`config.mk`:
```
export PLATFORM = ihp-sg13g2
export DESIGN_NAME = alu_operand_sequencer
export DESIGN_NICKNAME = d
export VERILOG_FILES = /design/src/rtl/alu_operand_sequencer.sv
export SDC_FILE = /design/constraint.sdc
export NUM_CORES = 1
export LEC_CHECK = 0
export BUFFER_PORTS_ARGS = -buffer_cell sg13g2_buf_2
export CORE_AREA = 20 20 90 93
export CTS_CLUSTER_SIZE = 5
export DETAILED_ROUTE_END_ITERATION = 10
export DIE_AREA = 0 0 110 113
export GPL_ROUTABILITY_DRIVEN = 0
export GPL_TIMING_DRIVEN = 0
export PLACE_DENSITY = 0.81
export SLEW_MARGIN = 30
export SYNTH_ARGS = -nofsm -noshare
export SYNTH_HDL_FRONTEND = slang
export SYNTH_SLANG_ARGS = --single-unit
```
`constraint.sdc`:
```
create_clock -name clk -period 1.44 [get_ports clk]
set_input_delay 0.36 -clock clk [delete_from_list [all_inputs] [get_ports clk]]
set_output_delay 0.36 -clock clk [all_outputs]
set_load 0.005 [all_outputs]
```
`src/rtl/alu_operand_sequencer.sv`:
```
// ==========================================================================
// alu_operand_sequencer : loads A/B nibbles, waits for the ALU, captures result
// Revision: 1.0
// ==========================================================================
`default_nettype none

module alu_operand_sequencer #(
  parameter int EXEC_WAIT = 1
) (
  input  logic       clk,
  input  logic       rst_n,
  input  logic [3:0] data_in,
  input  logic       data_valid,
  input  logic [3:0] res_in,
  input  logic       carry_in,
  input  logic       ovf_in,
  input  logic       zero_in,
  input  logic       neg_in,
  output logic [3:0] alu_a,
  output logic [3:0] alu_b,
  output logic       ready,
  output logic       busy,
  output logic       done,
  output logic [3:0] result_q,
  output logic [3:0] flags_q,
  output logic [7:0] op_count
);

  typedef enum logic [1:0] {
    S_IDLE   = 2'd0,
    S_WAIT_B = 2'd1,
    S_EXEC   = 2'd2,
    S_DONE   = 2'd3
  } state_t;

  localparam logic [3:0] WAIT_LAST = 4'(EXEC_WAIT - 1);

  state_t     state;
  state_t     state_nxt;
  logic [3:0] wait_cnt;
  logic       accept;
  logic       exec_last;

  // Handshake outputs are pure decodes of the state register.
  assign ready = (state == S_IDLE) || (state == S_WAIT_B);
  assign busy  = (state == S_EXEC) || (state == S_DONE);
  assign done  = (state == S_DONE);

  always_comb begin
    accept    = data_valid && ready;
    exec_last = (state == S_EXEC) && (wait_cnt == WAIT_LAST);
    state_nxt = state;
    case (state)
      S_IDLE:   if (accept) state_nxt = S_WAIT_B;
      S_WAIT_B: if (accept) state_nxt = S_EXEC;
      S_EXEC:   if (exec_last) state_nxt = S_DONE;
      S_DONE:   state_nxt = S_IDLE;
      default:  state_nxt = S_IDLE;
    endcase
  end

  always_ff @(posedge clk) begin
    if (!rst_n) begin
      state    <= S_IDLE;
      alu_a    <= 4'd0;
      alu_b    <= 4'd0;
      result_q <= 4'd0;
      flags_q  <= 4'd0;
      op_count <= 8'd0;
      wait_cnt <= 4'd0;
    end else begin
      state <= state_nxt;
      if ((state == S_IDLE) && accept) begin
        alu_a <= data_in;
      end
      if ((state == S_WAIT_B) && accept) begin
        alu_b    <= data_in;
        wait_cnt <= 4'd0;
      end
      // The count is bumped on the capture edge so it is current while done is high.
      if (state == S_EXEC) begin
        if (exec_last) begin
          result_q <= res_in;
          flags_q  <= {neg_in, zero_in, ovf_in, carry_in};
          op_count <= op_count + 8'd1;
        end else begin
          wait_cnt <= wait_cnt + 4'd1;
        end
      end
    end
  end

endmodule

`default_nettype wire

```
==> results.md, run 1 <==
Outcome:
- The flow ran to the end, and the final reports show no timing, DRC or antenna violations.

Clocking:
- The post-cts hold buffer count is 0.
- The CTS clock-pin slew for the worst setup and hold paths is approximately 0.040 ns.
- The CTS tree is built.
- CTS placed an instance of buf_4 at the clock tree root.
- Counting along the longest clock path gives a buffer depth of 2.
- The number of clock buffers added by TritonCTS is 9.
- The clock tree synthesis step divided the H-tree into 3 levels.
- For this design, the sink count on the clock tree is 30.
- The clock insertion delay at the later pin of the skew report is 0.21 ns.
- Once the clock tree was built, the resizer swapped 0 gates to a different size.
- The number of setup buffers added after CTS is 0.

Worst setup path:
- Traced cell by cell, the critical path runs through buf_1 -> nand2b_2 -> nor3_2 -> buf_2 -> buf_8 -> buf_2 -> nand2_1 -> a21oi_1.
- STA puts the critical path data required time at about 1.5 ns.
- The highest net fanout along the worst path is 8.
- The dominant delay contributor by cell family on the critical path is buffers and inverters.
- The startpoint identified for the worst register-to-register timing path is state[1]$_SDFFE_PN0P_.
- For this design, the slowest cell found on the critical path is dfrbpq_1.
- The most frequent cell on the critical path is buf_2.
- The number of buffer and inverter instances along the worst setup path is 4.
- STA classifies the critical path endpoint as a flip-flop.
- The flop-to-flop setup slack is 0.21 ns.
- In this design, the stage delay of the slowest critical-path cell is between 0.15 and 0.2 ns.
- The critical register-to-register path endpoint is flags_q[1]$_SDFFE_PN0P_.
- The startpoint class of the critical path is a flip-flop.
- The kind of critical path is flip-flop to flip-flop.
- STA puts the critical path data arrival time at roughly 1.3 ns.
- The worst register-to-register path has a depth of 8.

STA:
- Setup repair after global routing left no endpoint under its margin.
- The portion of the clock cycle consumed by the worst path in the final layout is 85.7%.
- At the pin with the least slew margin, the transition time is 0.235 ns.
- The max-fanout violation count came to 0.
- Clock skew on the completed layout was measured at 0.00366 ns.
- The final number of setup-violating endpoints is 0.
- The clock period minus final worst setup slack is between 1 and 1.5 ns.
- The post-route setup TNS is 0 ns.
- The final number of hold-violating endpoints was 0.
- The number of pins exceeding their max-slew limit in the final report came to 0.
- In this run the tightest slew margin relative to its limit is 90.6%.
- For this run, the top clock speed supported by timing is between 0.8 and 0.9 GHz.

Route:
- The starting DRC count in detailed routing is 68.
- The antenna violation net count after detailed routing is 0.
- The pre-antenna-repair detailed-routing pass consisted of 4 iterations.
- The number of remaining DRC errors is 0.
- The routed layout has 1157 vias.
- The routed wire length per instance is 21.4 um.
- Wires add up to 4.86 mm.
- In the routed layout, each cell is associated on average with a via count of 5.10.

Placement:
- The number of buffers added on ports is 41.
- The cell area after placement is 0.00323 mm^2.
- The post-detailed-placement half-perimeter wirelength is 3.94 mm.

Synth:
- Counting instances in the post-synthesis netlist gives the leading cell types as dfrbpq_1, a21oi_1, nand2_1.
- The most used flip-flop cell after synthesis is dfrbpq_1.
- The number of storage elements in the synthesis netlist is 30.
- The largest total area in the synthesized netlist belongs to dfrbpq_1.
- The mapped netlist covers between 0.002 and 0.003 mm^2.
- The most common cell in the synthesized netlist is dfrbpq_1.
- The post-synthesis instance total is 141.
- The share of the Yosys chip area taken by registers is roughly 56%.
- Summed over its instances, the top area cell type makes up 56.3% of the synthesized netlist area.
- Ranked by total cell area, the synthesized netlist is headed by dfrbpq_1, a21oi_1, mux2_1, nand2b_1, nand2_1.
- The Yosys warning count is 1.
- The mean instance size in the synthesized netlist is 18.5 um^2.
- The post-synthesis cell type count is 29.

Cells and area:
- Cells with a size suffix above 1 make up 26.9% of the layout.
- The total number of nets in the final design is 242.
- The layout has 222 filler cells.
- 0 antenna diodes ended up in the layout.
- The final design area excluding fillers is around 0.0034 mm^2.
- Cells fill 71.3% of the core in the end.
- Relative to the synthesized area, the layout overhead comes to 29.3%.

Global route:
- The number of antenna violations at the first check in global routing is 0.
- The via count of the first global-routing pass is 1163.
- In the global route stage, overall resource usage came out at 5.80%.
- The maximum number of pins on one net before global-route repair is 9.
- The first global-routing pass estimated 7.50 mm of wire.
- Global routing finished with a remaining overflow of 0.

Floorplanning:
- In this run the count of I/O pins placed on the die edge is 42.
- The area inside the core boundary is 0.00474 mm^2.
- The die covers 0.0124 mm^2.
- The x dimension of the die is 110 um.
- The starting utilization of the core area is 55.1%.
- The number of well taps is 0.
- In this run the vertical extent of the chip is 113 um.
- The number of rows created at floorplan is 18.

Worst hold path:
- The worst hold path was traced through 2 stages.
- The worst hold path belongs to the class flip-flop to flip-flop.
- The worst hold endpoint is wait_cnt[1]$_SDFF_PN0_.
- The startpoint identified for the worst hold timing path is state[1]$_SDFFE_PN0P_.

Pwr:
- VDD sags by at most 4.83 mV.
- Dividing total power by cell area gives a power density of 524 mW/mm^2.
- The analysis attributes to cell leakage a power of 104 nW.

Flow run:
- The number of max-capacitance violations reported is 0.
[tightest hold or removal path: cells and delay by family (launching register included)]
kind	cells	cell delay, ns
simple gates	1	0.04
compound gates	1	0.05
flops	1	0.18
[per-stage QoR]
stage / power, mW / worst slack, ns / std cells / hold slack [ns]
after floorplan: 1.29 / 0.490 / 170 / 0.290
after global placement: 1.34 / 0.355 / 211 / 0.293
after detailed placement: 1.36 / 0.0725 / 216 / 0.290
after CTS: 1.78 / 0.0651 / 227 / 0.300
after global routing: 1.83 / 0.0659 / 227 / 0.306
final: 1.77 / 0.206 / 227 / 0.301
[sequential cells by signal, summed over array words and instances, names as in the netlist]
signal,flops
state,2
alu_b,4
flags_q,4
wait_cnt,4
op_count,8
result_q,4
alu_a,4
[cell families (layout without fill, tap and decap cells)]
| family | Yosys count | count (layout) | share of synthesized area [%] |
|---|---|---|---|
| AOI/OAI and AO/OA | 18 | 18 | 6.25 |
| buffers and inverters | 10 | 67 | 3.68 |
| xor gates and xnor gates | 8 | 8 | 4.45 |
| muxes | 6 | 6 | 4.17 |
| other | 1 | 30 | 0.278 |
| and+or+nand+nor | 68 | 68 | 24.9 |
| DFF | 30 | 30 | 56.3 |
[cell type report]
class	instances	area, um^2	area share (%)
inverter	5	27.2	0.806
multi-input combinational	100	1040	30.8
sequential	30	1470	43.5
tie	30	218	6.45
clock inverter	2	10.9	0.323
buffer	5	68.9	2.04
timing repair buffer	46	412	12.2
clock buffer	9	131	3.87
[power breakdown]
group / total (mW) / switching [mW] / internal (mW)
Combinational: 0.161 / 0.0776 / 0.0836
Clock: 0.424 / 0.192 / 0.232
Sequential: 1.18 / 0.0121 / 1.17
[worst max-delay path by stage]
stage / slack, ns / start / endpoint / depth (start not counted)
2_1_floorplan: 0.49 / wait_cnt[1]$_SDFF_PN0_ / op_count[0]$_SDFFE_PN0P_ / 5
3_3_place_gp: 0.36 / wait_cnt[1]$_SDFF_PN0_ / op_count[0]$_SDFFE_PN0P_ / 5
3_5_place_dp: 0.07 / state[1]$_SDFFE_PN0P_ / flags_q[1]$_SDFFE_PN0P_ / 8
4_1_cts: 0.07 / state[1]$_SDFFE_PN0P_ / flags_q[1]$_SDFFE_PN0P_ / 8
5_1_grt: 0.07 / state[1]$_SDFFE_PN0P_ / flags_q[1]$_SDFFE_PN0P_ / 8
6_report: 0.21 / state[1]$_SDFFE_PN0P_ / flags_q[1]$_SDFFE_PN0P_ / 8
[placed cells by master, fill, tap and decap left out]
| cell | Yosys | routed |
|---|---|---|
| a21oi_1 | 16 | 16 |
| and2_1 | 8 | 8 |
| and3_1 | 2 | 2 |
| and4_1 | 1 | 1 |
| buf_1 | 3 | 6 |
| buf_2 | 0 | 43 |
| buf_4 | 0 | 9 |
| buf_8 | 2 | 2 |
| dfrbpq_1 | 30 | 30 |
| inv_1 | 5 | 7 |
| mux2_1 | 6 | 6 |
| nand2_1 | 13 | 13 |
| nand2_2 | 1 | 1 |
| nand2b_1 | 12 | 12 |
| nand2b_2 | 1 | 1 |
| nand3_1 | 4 | 4 |
| nand3b_1 | 2 | 2 |
| nand4_1 | 5 | 5 |
| nor2_1 | 10 | 10 |
| nor2b_1 | 1 | 1 |
| nor2b_2 | 1 | 1 |
| nor3_1 | 1 | 1 |
| nor3_2 | 2 | 2 |
| nor4_1 | 1 | 1 |
| nor4_2 | 1 | 1 |
| o21ai_1 | 2 | 2 |
| or2_2 | 1 | 1 |
| or3_1 | 1 | 1 |
| tiehi | 1 | 30 |
| xnor2_1 | 4 | 4 |
| xor2_1 | 4 | 4 |
[routing by layer]
| metal | global-route usage (%) | vias to the layer above | routed length, um |
|---|---|---|---|
| Metal1 | - | 636 | - |
| Metal2 | 16.8 | 511 | 2970 |
| Metal3 | 7.79 | 10 | 1860 |
| Metal4 | 0 | 0 | 18 |
| Metal5 | 0 | - | 0 |
No activity file was read; power rests on OpenSTA's default activity.
==> run 2, diff against run 1 <==
--- a/config.mk
+++ b/config.mk
@@ -5,14 +5,15 @@
 export SDC_FILE = /design/constraint.sdc
 export NUM_CORES = 1
 export LEC_CHECK = 0
+export ABC_AREA = 1
 export BUFFER_PORTS_ARGS = -buffer_cell sg13g2_buf_2
-export CORE_AREA = 20 20 90 93
+export CORE_AREA = 20 20 91 94
 export CTS_CLUSTER_SIZE = 5
 export DETAILED_ROUTE_END_ITERATION = 10
-export DIE_AREA = 0 0 110 113
+export DIE_AREA = 0 0 111 114
 export GPL_ROUTABILITY_DRIVEN = 0
 export GPL_TIMING_DRIVEN = 0
-export PLACE_DENSITY = 0.81
+export PLACE_DENSITY = 0.75
 export SLEW_MARGIN = 30
 export SYNTH_ARGS = -nofsm -noshare
 export SYNTH_HDL_FRONTEND = slang
==> constraint.sdc (replaced) <==
create_clock -name clk -period 1.3 [get_ports clk]
set_input_delay 0.325 -clock clk [delete_from_list [all_inputs] [get_ports clk]]
set_output_delay 0.325 -clock clk [all_outputs]
set_load 0.005 [all_outputs]
==> results.md, run 2 <==
Cells and area:
- The most common library cell in the layout ignoring fill and taps is buf_2.
- The final cell count without fillers is 236.
- Leaving out fill and tap cells, the most frequent cells in the layout are buf_2, tiehi, dfrbpq_1, inv_1, a21oi_1.
- Cells with a size suffix above 1 make up about a quarter of the layout.
- The number of flip-flops under the largest register name is 8.
- The antenna cell count is 0.
- The total number of nets in the final design is approximately 250.
- The top register by number of flip-flops is op_count.
- The post-synthesis to final-layout area growth is 32.0%.
- With fillers left out, the area of the finished cells amounts to around 0.0032 mm^2.

STA:
- The final number of setup-violating endpoints is 0.
- The tightest hold path in the finished design has a slack of 0.281 ns.
- The worst clock skew is 0.00574 ns.
- Setup repair after global routing left no endpoint under its margin.
- The measured slew at the worst slew-check pin is 0.189 ns.
- The max-fanout violation count is 0.
- The smallest clock period supported by the final layout is computed as 1.16 ns.
- The final number of hold-violating endpoints was 0.
- Setup slack closes at 0.136 ns.
- For this run, the top clock speed supported by timing is between 0.8 and 0.9 GHz.
- Headroom to the max-slew limit came out at 92.5%.
- The portion of the clock cycle consumed by the worst path in the final layout is 89.5%.
- Summed over all failing endpoints, the final setup total negative slack is 0 ns.
- The number of pins exceeding their max-slew limit in the final report is 0.

Floorplanning:
- The floorplan step defined a die boundary enclosing between 0.01 and 0.015 mm^2.
- The die is about 110 um wide.
- The number of well taps is 0.
- In this run the core area contains 18 standard-cell rows.
- The area inside the core boundary is 0.00480 mm^2.
- The starting utilization of the core area is 50.8%.
- The vertical die dimension is 114 um.
- Pin placement for this block handled 42 I/O pins.

Pwr:
- The leakage power total is 114 nW.
- The total power per unit cell area is 599 mW/mm^2.
- Across the VDD grid, the largest voltage drop is 4.03 mV.
- The clock network burns between 20% and 30% of the power.
- Registers are responsible for 68.6% of the overall power.
- The share of total power dissipated in combinational logic is approximately 7.0%.
- The total net switching power is 0.309 mW.
- The cell-internal power is 1.62 mW.
- The proportion of total power due to net switching is 16.0%.

Placement:
- The number of buffers added on ports is 41.
- The number of instances in the placed design is 225.
- The wire-length estimate of the detail-placed layout is 3.99 mm.
- OpenSTA, run right after detailed placement, puts the worst setup slack at -0.00805 ns.
- Summing all placed instances gives a cell area of 0.00307 mm^2.

Global route:
- The total global routing overflow is 0.
- The maximum number of pins on one net before global-route repair is 9.
- The first global-routing pass estimated 7.78 mm of wire.
- Global routing used 5.81% of the available tracks across all layers.
- The number of antenna violations at the first check in global routing was 0.
- The via count of the first global-routing pass is 1191.

Synth:
- The most common cell in the netlist is dfrbpq_1.
- The Yosys warning count is 1.
- The portion of netlist area occupied by mux cells is 0%.
- The mapped cell area is roughly 0.0024 mm^2.
- The register area share after synthesis is 60.2%.
- The basic-gate share of the synthesized area counting and, or, nand and nor cells is 16.7%.
- The post-synthesis cell type count is 20.
- For this run, the leading register cell type out of synthesis is dfrbpq_1.
- The share of Yosys cell area claimed by the top area cell type is 60.2%.
- The synthesized netlist devotes 0% of its cell area to XOR and XNOR gates.
- Synthesis produced 148 cells.
- In the post-synthesis netlist, the biggest area contributors are dfrbpq_1, a21oi_1, o21ai_1, inv_1, nand2_1.
- The main combinational cell family by area after synthesis is simple AND/OR/NAND/NOR gates.
- Averaged over all synthesized cells, the footprint is 16.5 um^2.
- The largest total area in the synthesized netlist belongs to dfrbpq_1.
- The synthesized design contains 30 register bits.
- The fraction of the mapped netlist area in compound gates is between 15 and 20%.
- Counting instances in the post-synthesis netlist gives the leading cell types as dfrbpq_1, a21oi_1, inv_1.

Clocking:
- The CTS tree is built.
- The CTS clock-pin slew for the worst setup and hold paths is 0.04 ns.
- The number of clock sinks is 30.
- No sink is reached through more buffers than the 2 on the longest clock path.
- The H-tree depth reported by CTS is 3.
- The clock insertion delay at the later pin of the skew report is 0.21 ns.
- The number of buffers added by the clock tree synthesis step is 9.
- The root cell of the clock tree is buf_4.
- Post-CTS timing repair inserted 0 buffers for setup.

Worst hold path:
- The type of the tightest min-delay check is input port to flip-flop.
- The startpoint identified for the worst hold timing path is rst_n.
- The worst hold endpoint is op_count[4]$_SDFFE_PN0P_.
- Along the worst hold path, the cell count comes to 3.

Route:
- Wires add up to 4.85 mm.
- After detailed routing, the average wire length per cell comes to 20.5 um.
- The number of iterations in the first detailed-routing pass is 4.
- Dividing the detail-routed via count by the number of cells gives 4.85.
- Summed over all nets, wire length on Metal3 after detailed routing comes to ~1.9 mm.
- The antenna violation net count after detailed routing is 0.
- The Metal2 wire length is 2.91 mm.
- Across all layers, the routed design uses 1145 vias.
- After detailed routing, the Metal4 layer carries approximately 15 um of wire.
- Routed signal wires occupy layers up through Metal4.
- After detailed routing, the number of remaining DRC violations is 0.
- In this run, the number of DRC markers left after iteration 0 of detailed routing was 47.

Worst setup path:
- The worst register-to-register path ends at result_q[3]$_SDFFE_PN0P_.
- The setup check on the worst reg-to-reg path leaves a slack of 0.14 ns.
- The worst setup path is of the flip-flop to flip-flop kind.
- The highest net fanout along the worst path is 8.
- Data on the critical path arrives at its endpoint at approximately 1.3 ns.
- The beginning of the worst register-to-register path is state[1]$_SDFFE_PN0P_.
- The worst setup path is captured at a flip-flop.
- The worst register-to-register path has a depth of 9.
- STA classifies the critical path startpoint as a flip-flop.
- The required time reported for the critical path endpoint is 1.38 ns.

Outcome:
- The run finished with clean final reports.

Flow run:
- The number of max-capacitance violations reported is 0.
[run 2: cell count changes after synthesis, moves of 7 or more]
cell / before / now
inv_1: 5 / 23
o21ai_1: 2 / 17
nor3_1: 1 / 8
a21oi_1: 16 / 23
and2_1: 8 / 1
nand2b_1: 12 / 1
[run 2: layout make-up]
| cell class | count | area [um^2] |
|---|---|---|
| tie cells | 30 | 218 |
| clock inverters | 2 | 10.9 |
| multi-input cells | 87 | 780 |
| plain buffers | 4 | 36.3 |
| fillers | 247 | 1580 |
| clock buffers | 9 | 131 |
| repair buffers | 48 | 426 |
| inverters | 26 | 147 |
| flip-flops and latches | 30 | 1470 |
[run 2: what timing repair did]
action	4_1_cts	5_1_grt
pin swaps	0	1
setup endpoints to repair	1	6
gates resized for setup	1	2
hold buffers	0	0
[run 2: cells by family (layout without fill, tap and decap cells)]
| family | after synthesis | count (layout) |
|---|---|---|
| AO/OA/AOI/OAI | 41 | 41 |
| AND/OR/NAND/NOR | 46 | 46 |
| other | 1 | 30 |
| buffers and inverters | 30 | 89 |
| flip-flops | 30 | 30 |
[run 2: how the worst max path moves through the flow]
stage / slack, ns / from / end / depth (start not counted)
6_report: 0.14 / state[1]$_SDFFE_PN0P_ / result_q[3]$_SDFFE_PN0P_ / 9
2_1_floorplan: 0.34 / state[1]$_SDFFE_PN0P_ / op_count[7]$_SDFFE_PN0P_ / 8
3_5_place_dp: -0.008 / state[1]$_SDFFE_PN0P_ / result_q[3]$_SDFFE_PN0P_ / 9
4_1_cts: 0.04 / state[1]$_SDFFE_PN0P_ / result_q[3]$_SDFFE_PN0P_ / 9
3_3_place_gp: 0.19 / data_valid / wait_cnt[3]$_SDFF_PN0_ / 6
5_1_grt: 0.03 / state[1]$_SDFFE_PN0P_ / op_count[7]$_SDFFE_PN0P_ / 9
[run 2: power by group through the flow]
stage          clock (mW)  combinational [mW]  sequential (mW)
3_5_place_dp            0               0.135             1.34
4_1_cts             0.489               0.136             1.32
5_1_grt             0.524               0.154             1.32
6_report            0.470               0.136             1.32
2_1_floorplan           0              0.0624             1.33
3_3_place_gp            0               0.124             1.33
[run 2: layer usage]
metal	vias up	GRT usage (%)
Metal5	-	0
Metal4	0	0
Metal3	6	8.18
Metal2	492	16.3
Metal1	647	-
[run 2: through the flow]
stage,util [%],total power [mW]
3_5_place_dp,64.0,1.47
3_3_place_gp,63.0,1.46
6_report,67.1,1.93
2_1_floorplan,-,1.40
5_1_grt,67.1,2.00
4_1_cts,67.0,1.95
[run 2: worst max-delay path, cell delays in order (launching register included)]
cell and delay (ns):
dfrbpq_2 0.22, inv_2 0.04, nor2_2 0.07, nand3_1 0.09
buf_4 0.10, buf_2 0.12, buf_1 0.11, buf_2 0.13
o21ai_1 0.10, a21oi_1 0.06
==> run 3, diff against run 2 <==
--- a/config.mk
+++ b/config.mk
@@ -5,15 +5,16 @@
 export SDC_FILE = /design/constraint.sdc
 export NUM_CORES = 1
 export LEC_CHECK = 0
-export ABC_AREA = 1
+export ABC_AREA = 0
 export BUFFER_PORTS_ARGS = -buffer_cell sg13g2_buf_2
-export CORE_AREA = 20 20 91 94
+export CORE_AREA = 20 20 92 95
 export CTS_CLUSTER_SIZE = 5
 export DETAILED_ROUTE_END_ITERATION = 10
-export DIE_AREA = 0 0 111 114
+export DIE_AREA = 0 0 112 115
 export GPL_ROUTABILITY_DRIVEN = 0
 export GPL_TIMING_DRIVEN = 0
-export PLACE_DENSITY = 0.75
+export PLACE_DENSITY = 0.77
+export SETUP_SLACK_MARGIN = 0.5
 export SLEW_MARGIN = 30
 export SYNTH_ARGS = -nofsm -noshare
 export SYNTH_HDL_FRONTEND = slang
==> results.md, run 3 (synthesis gave the netlist of run 1 again) <==
Worst setup path:
- The signal on the critical path passes through buf_8 -> nand2b_2 -> nor3_2 -> buf_1 -> buf_1 -> buf_1 -> buf_1 -> buf_1 -> nand2b_1 -> a21oi_1.
- The data arrival time of the worst path is roughly 1.2 ns.
- The required time reported for the critical path endpoint is 1.39 ns.
- The flop-to-flop setup slack is between 0.15 and 0.2 ns.
- STA classifies the critical path startpoint as a flip-flop.
- The standard cell with the maximum stage delay on the critical path is dfrbpq_1.
- The worst register-to-register path ends at result_q[0]$_SDFFE_PN0P_.
- The worst setup path is of the flip-flop to flip-flop kind.
- The kind of end point of the critical path is a flip-flop.
- Together, buffers and inverters on the worst path number 6.
- The highest net fanout along the worst path is 3.
- The path depth of the worst reg2reg path is 10.
- The delay contributed by the slowest stage of the critical path is between 0.15 and 0.2 ns.
- The worst register-to-register path begins at state[0]$_SDFFE_PN0P_.
- The cell family contributing the most delay on the critical path is buffers and inverters.
- Among the stages of the critical path, the cell type that occurs most often is buf_1.

Floorplanning:
- The vertical die dimension is roughly 120 um.
- The die covers 0.0129 mm^2.
- The initial utilization of the core area, before any placement, comes to between 50% and 60%.
- The x dimension of the die is about 110 um.
- The total area inside the core boundary comes to 0.00514 mm^2.
- The number of well taps is 0.
- The total I/O pin count is 42.
- The number of rows created at floorplan is 19.

STA:
- The worst clock skew is between 0.006 and 0.007 ns.
- The max-fanout violation count is 0.
- Of the available clock period, the critical path in the final layout requires 86.7%.
- Setup violations remaining at the end of the flow were counted as 0.
- Setup repair after global routing could not meet its margin everywhere.
- The final hold slack is ~0.28 ns.
- The clock period minus final worst setup slack is 1.13 ns.
- Derived from the worst setup path, the maximum achievable clock frequency is around 0.9 GHz.
- The number of pins exceeding their max-slew limit in the final report is 0.
- The post-route setup TNS is 0 ns.
- The worst-case headroom to the max-slew limit is between 90% and 100%.
- The measured slew at the worst slew-check pin is between 0.15 and 0.2 ns.
- Setup slack on the critical path of the routed design comes to approximately 0.17 ns.
- The final number of hold-violating endpoints is 0.

Pwr:
- For this design the static power due to leakage is roughly 95 nW.
- IR analysis of the VDD net gives a maximum drop of 6.51 mV.
- The total power per unit cell area is 513 mW/mm^2.

Cells and area:
- For this run, the share of the core covered by cells in the final layout is 82.7%.
- Relative to the synthesized area, the layout overhead comes to 62.7%.
- The antenna cell count is 0.
- The library cell used most frequently in the layout, excluding fill and tap cells, is buf_1.
- More flip-flops sit in one register than any other, and that register is op_count.
- The total number of nets in the final design is ~300.
- Cells with a size suffix above 1 make up 37.5% of the layout.
- The final design area excluding fillers is 0.00425 mm^2.
- The number of flip-flops under the largest register name is 8.
- Leaving out fill and tap cells, the most frequent cells in the layout are buf_1, buf_2, tiehi, dfrbpq_1, dfrbpq_2.

Route:
- In this run, the number of DRC markers left after iteration 0 of detailed routing was 145.
- The first detailed-routing pass took 4 iterations.
- The routed design has 7.02 mm of wire.
- The routed wire length per instance is 24.1 um.
- The detailed-route vias per instance is 5.32.
- The antenna violation net count after detailed routing is 0.
- The final route contains 1549 vias.
- After detailed routing, the number of remaining DRC violations is 0.

Worst hold path:
- The path with the worst hold slack has its endpoint at result_q[2]$_SDFFE_PN0P_.
- The type of the tightest min-delay check is input port to flip-flop.
- In this run the most critical hold path is launched from res_in[2].
- Along the worst hold path, the cell count comes to 3.

Global route:
- The global-route wire length before repair is 9.19 mm.
- The via count of the first global-routing pass came to 1435.
- The total global routing overflow is 0.
- Entering global routing, the biggest net connects 9 pins.
- The number of antenna violations at the first check in global routing is 0.
- The all-layer global routing usage is under 10%.

Clocking:
- TritonCTS built the clock tree.
- The number of clock buffers added by TritonCTS is 9.
- The H-tree depth reported by CTS is 3.
- Clock-pin slew was measured on the worst setup and hold paths at 0.04 ns.
- The maximum buffer depth of the clock tree is 2.
- In this run the clock root is driven by a buf_4.
- At the later pin of the worst-skew pair, clock insertion delay measures 0.22 ns.
- After clock tree synthesis, the flow added hold-fix buffers numbering 0.
- The number of clock sinks is 30.

Placement:
- The number of buffers added on ports is 41.
- The worst slack at placement is -0.0479 ns.
- The cell area after placement is 0.00324 mm^2.
- The HPWL after detailed placement is 3.77 mm.

Flow run:
- The number of max-capacitance violations reported is 0.

Outcome:
- The run finished with clean final reports.
-- run 3: cell count changes in the layout (fill, tap and decap cells not counted), sizes merged, moves of 7 or more --
cell,before,now
buf,61,124
inv,28,7
o21ai,17,2
nand2b,1,13
nor3,11,3
a21oi,23,16
and2,1,8
-- run 3: repair_timing --
action	CTS	global route
setup buffers	50	10
pin swaps	17	24
endpoints found under the setup margin	57	57
gates resized for setup	42	20
-- run 3: cell type report --
type | count | area (um^2)
flip-flops and latches | 30 | 1490
multi-input cells | 100 | 1130
repair buffers | 106 | 1100
fillers | 179 | 889
tie cells | 30 | 218
clock buffers | 13 | 160
plain buffers | 5 | 107
inverters | 5 | 34.5
clock inverters | 2 | 10.9
-- run 3: worst register-to-register path, stage by stage, from the launching register on --
cell	delay (ns)
dfrbpq_1	0.18
buf_8	0.08
nand2b_2	0.12
nor3_2	0.12
buf_1	0.10
buf_1	0.06
buf_1	0.06
buf_1	0.06
buf_1	0.07
nand2b_1	0.08
a21oi_1	0.07
-- run 3: per-layer routing --
layer / up-vias / GRT usage, % / wire length, um
Metal2: 709 / 20.6 / 4260
Metal4: 0 / 0.118 / 368
Metal1: 766 / - / -
Metal5: - / 0 / 0
Metal3: 74 / 8.06 / 2400
-- run 3: worst max path at each step --
stage / startpoint / to / cells after the start
finish: state[0]$_SDFFE_PN0P_ / result_q[0]$_SDFFE_PN0P_ / 10
floorplan: state[0]$_SDFFE_PN0P_ / op_count[0]$_SDFFE_PN0P_ / 6
detailed placement: state[1]$_SDFFE_PN0P_ / result_q[1]$_SDFFE_PN0P_ / 8
global route: state[0]$_SDFFE_PN0P_ / result_q[0]$_SDFFE_PN0P_ / 9
CTS: wait_cnt[2]$_SDFF_PN0_ / result_q[0]$_SDFFE_PN0P_ / 9
global placement: state[0]$_SDFFE_PN0P_ / flags_q[1]$_SDFFE_PN0P_ / 6
-- run 3: through the flow --
stage | instances | power, mW
after floorplan | 170 | 1.43
after detailed placement | 216 | 1.50
final | 291 | 2.18
after CTS | 281 | 2.10
after global placement | 211 | 1.49
after global routing | 291 | 2.25
-- run 3: report_power, final --
| group | internal (mW) | total [mW] | switching [mW] |
|---|---|---|---|
| clock network | 0.292 | 0.530 | 0.238 |
| logic | 0.199 | 0.338 | 0.139 |
| registers | 1.30 | 1.31 | 0.0118 |
| total | 1.79 | 2.18 | 0.388 |
